[config.mk]
export PLATFORM = ihp-sg13g2
export DESIGN_NAME = sub8b_seq
export DESIGN_NICKNAME = d
export VERILOG_FILES = /design/src/rtl/sub8b_seq.sv
export SDC_FILE = /design/constraint.sdc
export NUM_CORES = 1
export LEC_CHECK = 0
export ABC_AREA = 1
export BUFFER_PORTS_ARGS = -buffer_cell sg13g2_buf_1
export CAP_MARGIN = 10
export CORE_UTILIZATION = 39
export DETAILED_ROUTE_END_ITERATION = 7
export PLACE_DENSITY_LB_ADDON = 0.25
export SLEW_MARGIN = 20
export SYNTH_ARGS = -nofsm -noshare
export SYNTH_HDL_FRONTEND = slang
export SYNTH_SLANG_ARGS = --single-unit
[constraint.sdc]
create_clock -name clk -period 1.8 [get_ports clk]
set_clock_uncertainty 0.1 [all_clocks]
set_input_delay 0.54 -clock clk [delete_from_list [all_inputs] [get_ports clk]]
set_output_delay 0.54 -clock clk [all_outputs]
set_load 0.01 [all_outputs]
[src/rtl/sub8b_seq.sv]
// Sequential 8-bit subtractor: computes inA - inB - bin two bits per cycle
// over four cycles, with a start/busy/done handshake and held result flags.
module sub8b_seq (
  input  logic       clk,
  input  logic       rst_n,
  input  logic       start,
  input  logic [7:0] inA,
  input  logic [7:0] inB,
  input  logic       bin,
  output logic       busy,
  output logic       done,
  output logic [7:0] diff,
  output logic       bout,
  output logic       zero,
  output logic       ovf
);

  typedef enum logic [1:0] {
    S_IDLE,
    S_CALC,
    S_DONE
  } state_t;

  state_t     state;
  logic [1:0] step;
  logic [7:0] a_reg;
  logic [7:0] b_reg;
  logic       carry;
  logic [7:0] partial;

  logic [2:0] idx;
  logic [2:0] slice_sum;
  logic [7:0] p_next;

  // Subtraction as A + ~B + carry, where carry starts as ~bin.
  always_comb begin
    idx       = {step, 1'b0};
    slice_sum = {1'b0, a_reg[idx +: 2]} + {1'b0, ~b_reg[idx +: 2]} + {2'b00, carry};
    p_next    = partial;
    p_next[idx +: 2] = slice_sum[1:0];
  end

  always_ff @(posedge clk) begin
    if (!rst_n) begin
      state   <= S_IDLE;
      step    <= 2'd0;
      a_reg   <= 8'h00;
      b_reg   <= 8'h00;
      carry   <= 1'b0;
      partial <= 8'h00;
      busy    <= 1'b0;
      done    <= 1'b0;
      diff    <= 8'h00;
      bout    <= 1'b0;
      zero    <= 1'b0;
      ovf     <= 1'b0;
    end else begin
      done <= 1'b0;
      case (state)
        S_IDLE, S_DONE: begin
          if (start) begin
            a_reg   <= inA;
            b_reg   <= inB;
            carry   <= ~bin;
            step    <= 2'd0;
            partial <= 8'h00;
            busy    <= 1'b1;
            state   <= S_CALC;
          end else begin
            state <= S_IDLE;
          end
        end
        S_CALC: begin
          partial <= p_next;
          carry   <= slice_sum[2];
          if (step == 2'd3) begin
            // Final slice: results are taken from the freshly completed partial.
            diff  <= p_next;
            bout  <= ~slice_sum[2];
            zero  <= (p_next == 8'h00);
            ovf   <= (a_reg[7] ^ b_reg[7]) & (p_next[7] ^ a_reg[7]);
            busy  <= 1'b0;
            done  <= 1'b1;
            state <= S_DONE;
          end else begin
            step <= step + 2'd1;
          end
        end
        default: state <= S_IDLE;
      endcase
    end
  end

endmodule

==> impl_metrics.sql, run 1 <==
INSERT INTO impl_metrics (metric_group, metric, value, unit) VALUES
('route', 'wire_per_inst', '19.7', 'um'),
('clock_network', 'cts-buffers-inserted', '9', ''),
('clock_network', 'tritoncts', 'done', ''),
('clock_network', 'htreeDepth', '3', ''),
('global_routing', 'groute.usage.overall', '5.89', '%'),
('sta', 'final-setup-viol-count', '0', ''),
('clock_network', 'worst_skew_pair.late_latency', '230', 'ps'),
('pwr', 'total_leakage_power', '0.330', 'uW'),
('status', 'result_of_the_run', 'finished clean', ''),
('final_layout', 'mostFrequentLayoutCell', 'sg13g2_nand2_1', ''),
('final_layout', 'drive_above_1_share', '8.63', '%'),
('synthesis', 'post_synth_inst_count', '274', ''),
('clock_network', 'cts_buffer_depth', '2', ''),
('final_layout', 'post-route-util', '47.6', '%'),
('job', 'max-cap-violations', '0', ''),
('final_layout', 'nNetsFinal', '386', ''),
('sta', 'final_period_minus_worst_setup_slack', '1640', 'ps'),
('sta', 'fin_setup_tns', '0', 'ps'),
('route', 'route.final.wire_length', '7290', 'um'),
('placed_design', 'gp_routability_congestion', '0.473', ''),
('final_layout', 'final.fill_count', '626', ''),
('route', 'drt_pre_antenna_iters', '4', ''),
('synthesis', 'synth.cell_area', '0.00393', 'mm2'),
('sta', 'slew_headroom', '84.6', '%'),
('route', 'drt_iter0_markers', '71', ''),
('min_path', 'min-delay-path-class', 'flip-flop to flip-flop', ''),
('critical_path', 'critical_path_peak_fanout', '8', ''),
('critical_path', 'setup.worst_path.start_class', 'flip-flop', ''),
('synthesis', 'synth_seq_area_share', '51.1', '%'),
('critical_path', 'setup.worst_path.class', 'flip-flop to flip-flop', ''),
('sta', 'period_share', '90.9', '%'),
('floorplan', 'floorplan.initialDensity', '40.1', '%'),
('final_layout', 'area_delta_synth_final', '18.8', '%'),
('sta', 'maxClockFrequency', '0.611', 'GHz'),
('global_routing', 'grt_first_pass_wirelength', '11800', 'um'),
('clock_network', 'cts.hold.buffers_added', '0', ''),
('final_layout', 'layout_common_cells', '51 x sg13g2_nand2_1, 49 x sg13g2_buf_1, 41 x sg13g2_tiehi', ''),
('pwr', 'max-vdd-ir-drop', '3990', 'uV'),
('floorplan', 'dieArea', '0.0183', 'mm2'),
('sta', 'max_slew.worst_pin.slew', '385', 'ps'),
('synthesis', 'yosysWarnings', '1', ''),
('global_routing', 'grt_overflow', '0', ''),
('sta', 'hold_viol', '0', ''),
('clock_network', 'cts.root.buffer_cell', 'sg13g2_buf_4', ''),
('final_layout', 'insertedDiodeCount', '0', ''),
('critical_path', 'worst_setup_path_end_kind', 'flip-flop', ''),
('floorplan', 'placeableCoreArea', '0.00981', 'mm2'),
('critical_path', 'critPathRequiredTime', '1810', 'ps'),
('synthesis', 'ys_seq_elements', '41', ''),
('sta', 'grt_setup_unrepaired', 'false', ''),
('floorplan', 'die_h', '135', 'um'),
('global_routing', 'grt_start_max_net_pins', '9', ''),
('route', 'route.detailed.vias_per_inst', '5.09', ''),
('clock_network', 'tritoncts_num_sinks', '41', ''),
('floorplan', 'placementRows', '26', ''),
('synthesis', 'post_synth_num_cell_types', '20', ''),
('synthesis', 'syn-mean-instance-area', '14.4', 'um2'),
('critical_path', 'worst-endpoint-arrival', '1650', 'ps'),
('placed_design', 'quantity_of_i_o_buffers_inserted_on_ports', '32', ''),
('sta', 'slew_viol_final', '0', ''),
('route', 'ant_nets', '0', ''),
('pwr', 'total_power_divided_by_cell_area', '415', 'mW/mm2'),
('floorplan', 'die_width', '135', 'um'),
('route', 'post-route-drc-count', '0', ''),
('placed_design', 'dp.final_hpwl', '5880', 'um'),
('route', 'detailroute.via_count', '1888', ''),
('global_routing', 'via_count_of_the_first_global_routing_pass', '1938', ''),
('sta', 'fanout_violations', '0', ''),
('floorplan', 'io-pin-count', '33', ''),
('global_routing', 'grt_antenna_before_repair', '0', ''),
('clock_network', 'worst_setup_hold_path_clk_slew', '40', 'ps'),
('floorplan', 'num_tap_cells', '0', '');
-- layer usage --
layer	share of wire, %	track usage, %	vias to the layer above	routed length (um)
Metal1	-	-	1062	-
Metal2	55	15.3	791	3980
Metal3	44	9.00	35	3180
Metal4	1.8	0	0	131
Metal5	0	0	-	0
-- synthesized netlist by cell type (all sizes together) --
cell	instances	area share [%]
nand3	22	5.1
dfrbpq	41	51
xor2	1	0.37
a21oi	35	8.3
tiehi	1	0.18
nor2b	1	0.32
o21ai	31	7.1
inv	35	5.0
nand2b	6	1.4
nand2	56	11
a22oi	3	0.83
xnor2	2	0.74
buf	12	3.0
nor3	2	0.46
nor2	26	5.4
-- through the flow --
stage,instance area (um2),power (uW),setup WS (ps),instances,hold slack [ps]
6_report,4670,1940,164,371,190
3_3_place_gp,4480,1530,131,353,178
4_1_cts,4640,1940,53.5,369,196
3_5_place_dp,4480,1530,72.7,353,183
2_1_floorplan,4220,1480,356,314,166
5_1_grt,4670,2030,13.2,371,219
-- path summary, 6_finish.rpt --
| kind | startpoint | end | slack [ps] | depth (start not counted) |
|---|---|---|---|---|
| max | step[0]$_SDFFE_PN0P_ | zero$_SDFFE_PN0P_ | 160 | 15 |
| min | diff[6]$_SDFFE_PN0P_ | diff[6]$_SDFFE_PN0P_ | 190 | 2 |
| max reg2reg | step[0]$_SDFFE_PN0P_ | zero$_SDFFE_PN0P_ | 160 | 15 |
| min reg2reg | diff[6]$_SDFFE_PN0P_ | diff[6]$_SDFFE_PN0P_ | 190 | 2 |
-- cells by family (layout without fill, tap and decap cells) --
kind of cell              count (synthesis)  after routing  share of synthesized area (%)
and+or+nand+nor                         113            113                           23.3
DFF                                      41             41                           51.1
xor gates and xnor gates                  3              3                           1.11
buffers and inverters                    47            104                           8.03
AOI/OAI and AO/OA                        69             69                           16.3
other                                     1             41                          0.185
-- report_power, final --
group,internal [uW],switching [uW]
combinational,78.5,152
clock,195,213
sequential,1280,17.8
total,1560,383
-- layout make-up --
class	count	area (um2)	share of cell area [%]
sequential	41	2010	43.1
clock buffer	9	131	2.80
timing repair buffer	53	392	8.39
tie	41	298	6.37
inverter	35	196	4.19
clock inverter	7	38.1	0.816
multi-input combinational	185	1610	34.4
-- worst max-delay path: stages (launching register included) --
cell and delay (ps):
sg13g2_dfrbpq_2 230, sg13g2_nor2_2 190, sg13g2_nand2_1 90, sg13g2_nand2_1 50, sg13g2_nor2_1 50, sg13g2_nand2_1 70
sg13g2_inv_1 50, sg13g2_a21oi_2 100, sg13g2_xnor2_1 110, sg13g2_buf_2 120, sg13g2_nand2_1 70, sg13g2_nand2_1 80
sg13g2_nand2_2 50, sg13g2_nor2b_2 50, sg13g2_nand2_2 50, sg13g2_a21oi_2 50
-- what timing repair did --
| action | 4_1_cts | 5_1_grt |
|---|---|---|
| endpoints found under the setup margin | 0 | 3 |
| gates resized for setup | 0 | 5 |
| setup buffers | 0 | 2 |
Power figures use the tool's default switching activity.
==> inputs of run 2 (changes only) <==
--- a/config.mk
+++ b/config.mk
@@ -5,10 +5,9 @@
 export SDC_FILE = /design/constraint.sdc
 export NUM_CORES = 1
 export LEC_CHECK = 0
-export ABC_AREA = 1
 export BUFFER_PORTS_ARGS = -buffer_cell sg13g2_buf_1
 export CAP_MARGIN = 10
-export CORE_UTILIZATION = 39
+export CORE_UTILIZATION = 50
 export DETAILED_ROUTE_END_ITERATION = 7
 export PLACE_DENSITY_LB_ADDON = 0.25
 export SLEW_MARGIN = 20
==> run 2 against run 1 <==
Compared with the run above:
- area after synthesis fell by 6.6%
- die area fell by 21%
- final area fell by 5.4%
- largest cell class unchanged
==> impl_metrics.sql, run 2 <==
INSERT INTO impl_metrics (metric_group, metric, value, unit) VALUES
('synthesis', 'post_synth_num_cell_types', '25', ''),
('critical_path', 'setup.worst_path.start_class', 'flip-flop', ''),
('clock_network', 'post_cts_setup_bufs', '0', ''),
('synthesis', 'prevailing_post_synth_register_cell', 'sg13g2_dfrbpq_1', ''),
('route', 'route.final.wire_length', '6040', 'um'),
('min_path', 'min-delay-path-class', 'flip-flop to flip-flop', ''),
('critical_path', 'crit_path_cells', 'mux4_1 > nand2b_1 > a21oi_2 > xnor2_1 > buf_2 > buf_1 > or4_1 > a21oi_1', ''),
('sta', 'fanout_violations', '0', ''),
('critical_path', 'crit-reg2reg-launch', 'step[0]$_SDFFE_PN0P_', ''),
('critical_path', 'setup.worst_path.class', 'flip-flop to flip-flop', ''),
('synthesis', 'multiplexer_share_of_the_synthesized_area', '5.63', '%'),
('sta', 'minimum_setup_slack_in_the_final_design', '164', 'ps'),
('placed_design', 'dp.final_hpwl', '4750', 'um'),
('clock_network', 'htreeDepth', '3', ''),
('synthesis', 'synth.cell_area', '0.00367', 'mm2'),
('synthesis', 'synth_seq_area_share', '54.7', '%'),
('placed_design', 'quantity_of_i_o_buffers_inserted_on_ports', '32', ''),
('floorplan', 'placeableCoreArea', '0.00711', 'mm2'),
('route', 'post-route-drc-count', '0', ''),
('floorplan', 'dieArea', '0.0146', 'mm2'),
('sta', 'maxClockFrequency', '0.611', 'GHz'),
('sta', 'fin_setup_tns', '0', 'ps'),
('final_layout', 'drive_above_1_share', '4.44', '%'),
('pwr', 'total_leakage_power', '0.185', 'uW'),
('floorplan', 'floorplan.initialDensity', '51.7', '%'),
('global_routing', 'grt_start_max_net_pins', '9', ''),
('sta', 'grt_setup_unrepaired', 'false', ''),
('synthesis', 'synth_commonest_cells', '56 x sg13g2_nand2_1, 41 x sg13g2_dfrbpq_1, 32 x sg13g2_a21oi_1', ''),
('final_layout', 'layout_common_cells', '56 x sg13g2_nand2_1, 50 x sg13g2_buf_1, 41 x sg13g2_dfrbpq_1, 41 x sg13g2_tiehi, 32 x sg13g2_a21oi_1', ''),
('route', 'route.detailed.vias_per_inst', '5.35', ''),
('floorplan', 'io-pin-count', '33', ''),
('synthesis', 'netlist_top_cells_area', 'sg13g2_dfrbpq_1 55%, sg13g2_nand2_1 11%, sg13g2_a21oi_1 7.9%', ''),
('status', 'result_of_the_run', 'finished clean', ''),
('critical_path', 'critPathRequiredTime', '1800', 'ps'),
('placed_design', 'gp_routability_congestion', '0.472', ''),
('clock_network', 'cts.hold.buffers_added', '0', ''),
('clock_network', 'worst_setup_hold_path_clk_slew', '40', 'ps'),
('pwr', 'max-vdd-ir-drop', '5070', 'uV'),
('synthesis', 'synth_comb_area_leader', 'simple AND/OR/NAND/NOR gates', ''),
('route', 'ant_nets', '0', ''),
('global_routing', 'grt_antenna_before_repair', '0', ''),
('critical_path', 'worst_setup_path_endpoint', 'partial[1]$_SDFFE_PN0P_', ''),
('synthesis', 'yosysWarnings', '1', ''),
('critical_path', 'ff2ff_setup_slack', '160', 'ps'),
('final_layout', 'mostFrequentLayoutCell', 'sg13g2_nand2_1', ''),
('final_layout', 'insertedDiodeCount', '0', ''),
('global_routing', 'grt_first_pass_wirelength', '9710', 'um'),
('final_layout', 'area_delta_synth_final', '20.3', '%'),
('critical_path', 'worst-endpoint-arrival', '1640', 'ps'),
('job', 'max-cap-violations', '0', ''),
('critical_path', 'r2r-end', 'partial[1]$_SDFFE_PN0P_', ''),
('final_layout', 'nNetsFinal', '330', ''),
('sta', 'max_slew.worst_pin.slew', '223', 'ps'),
('critical_path', 'worst_r2r_path_depth', '8', ''),
('clock_network', 'cts_buffer_depth', '2', ''),
('route', 'detailroute.wirelength.metal4', '99', 'um'),
('floorplan', 'die_h', '121', 'um'),
('global_routing', 'via_count_of_the_first_global_routing_pass', '1726', ''),
('critical_path', 'startpoint', 'step[0]$_SDFFE_PN0P_', ''),
('critical_path', 'critical_path_peak_fanout', '6', ''),
('synthesis', 'synth_xor_xnor_area_share', '1.58', '%'),
('sta', 'final_period_minus_worst_setup_slack', '1640', 'ps'),
('route', 'detailroute.wirelength.metal3', '2720', 'um'),
('floorplan', 'placementRows', '22', ''),
('sta', 'slew_viol_final', '0', ''),
('route', 'detailroute.via_count', '1686', ''),
('clock_network', 'cts.root.buffer_cell', 'sg13g2_buf_4', ''),
('clock_network', 'tritoncts_num_sinks', '41', ''),
('clock_network', 'worst_skew_pair.late_latency', '230', 'ps'),
('clock_network', 'tritoncts', 'done', ''),
('sta', 'slew_headroom', '91.1', '%'),
('sta', 'hold_viol', '0', ''),
('placed_design', 'detailedPlace.worstSlack', '137', 'ps'),
('pwr', 'total_power_divided_by_cell_area', '422', 'mW/mm2'),
('clock_network', 'cts-buffers-inserted', '9', ''),
('synthesis', 'synth_simple_gate_area_share', '21.1', '%'),
('clock_network', 'cts_resized', '0', ''),
('synthesis', 'ys_seq_elements', '41', ''),
('floorplan', 'die_width', '121', 'um'),
('route', 'wire_per_inst', '19.2', 'um'),
('route', 'drt-metal2-wl', '3200', 'um'),
('sta', 'period_share', '90.9', '%'),
('critical_path', 'critical_path.slowest_cell', 'sg13g2_dfrbpq_1', ''),
('critical_path', 'critical-path-max-stage-delay', '320', 'ps'),
('synthesis', 'compound_gate_portion_of_the_synthesized_area', '13.2', '%'),
('synthesis', 'syn-mean-instance-area', '16.8', 'um2'),
('route', 'drt_pre_antenna_iters', '4', ''),
('synthesis', 'yosys.cell_count.top_type', 'sg13g2_nand2_1', ''),
('global_routing', 'grt_overflow', '0', ''),
('synthesis', 'synth_area_leader_cell', 'sg13g2_dfrbpq_1', ''),
('final_layout', 'final.fill_count', '378', ''),
('synthesis', 'synth_top_area_share', '54.7', '%'),
('route', 'drt_iter0_markers', '46', ''),
('critical_path', 'worst_setup_path_end_kind', 'flip-flop', ''),
('sta', 'final-setup-viol-count', '0', ''),
('global_routing', 'groute.usage.overall', '6.12', '%'),
('floorplan', 'num_tap_cells', '0', ''),
('synthesis', 'post_synth_inst_count', '219', '');
-- run 2: layout make-up --
cell class / instances / area (um2) / area share, %
Tie cell: 41 / 298 / 6.74
Clock inverter: 7 / 38.1 / 0.862
Multi-Input combinational cell: 161 / 1530 / 34.6
Inverter: 2 / 10.9 / 0.246
Clock buffer: 9 / 131 / 2.96
Sequential cell: 41 / 2010 / 45.5
Timing Repair Buffer: 54 / 405 / 9.16
-- run 2: power by group --
part	switching [uW]	internal, uW
registers	18.6	1270
logic	96.3	78.4
clock network	206	195
total	321	1550
-- run 2: kinds of logic (layout without fill, tap and decap cells) --
group,after synthesis,in the layout
AOI/OAI and AO/OA,51,51
xor gates and xnor gates,4,4
other,1,41
and+or+nand+nor,99,99
muxes,7,7
DFF,41,41
buffers and inverters,16,72
-- run 2: layer usage --
| metal | GRT usage, % | up-vias | part of all wire, % |
|---|---|---|---|
| Metal4 | 0 | 3 | 1.6 |
| Metal5 | 0 | - | 0.30 |
| Metal2 | 15.2 | 738 | 53 |
| Metal1 | - | 917 | - |
| Metal3 | 9.84 | 28 | 45 |
-- run 2: stage by stage --
step	total power, uW	utilization (%)	instance area (um2)	cells	hold slack (ps)
finish	1870	62.2	4420	315	200
global route	1940	62.2	4420	315	217
CTS	1860	61.7	4390	311	202
detailed placement	1460	59.4	4220	295	190
global placement	1460	59.4	4220	295	184
floorplan	1420	-	3960	259	177
-- run 2: worst min path at each step --
stage                          start                     to  slack (ps)  cells after the start
2_1_floorplan  a_reg[2]$_SDFFE_PN0P_  a_reg[2]$_SDFFE_PN0P_         180                      2
3_3_place_gp    diff[5]$_SDFFE_PN0P_   diff[5]$_SDFFE_PN0P_         180                      2
3_5_place_dp    diff[2]$_SDFFE_PN0P_   diff[2]$_SDFFE_PN0P_         190                      2
4_1_cts         diff[2]$_SDFFE_PN0P_   diff[2]$_SDFFE_PN0P_         200                      2
5_1_grt         diff[2]$_SDFFE_PN0P_   diff[2]$_SDFFE_PN0P_         220                      2
6_report        diff[2]$_SDFFE_PN0P_   diff[2]$_SDFFE_PN0P_         200                      2
-- run 2: critical path: cells and delay by family (launching register included) --
| kind | cells | cell delay (ps) |
|---|---|---|
| XOR/XNOR | 1 | 130 |
| AO/OA/AOI/OAI | 2 | 160 |
| multiplexers | 1 | 320 |
| flip-flops | 1 | 320 |
| buffers and inverters | 2 | 220 |
| AND/OR/NAND/NOR | 2 | 270 |
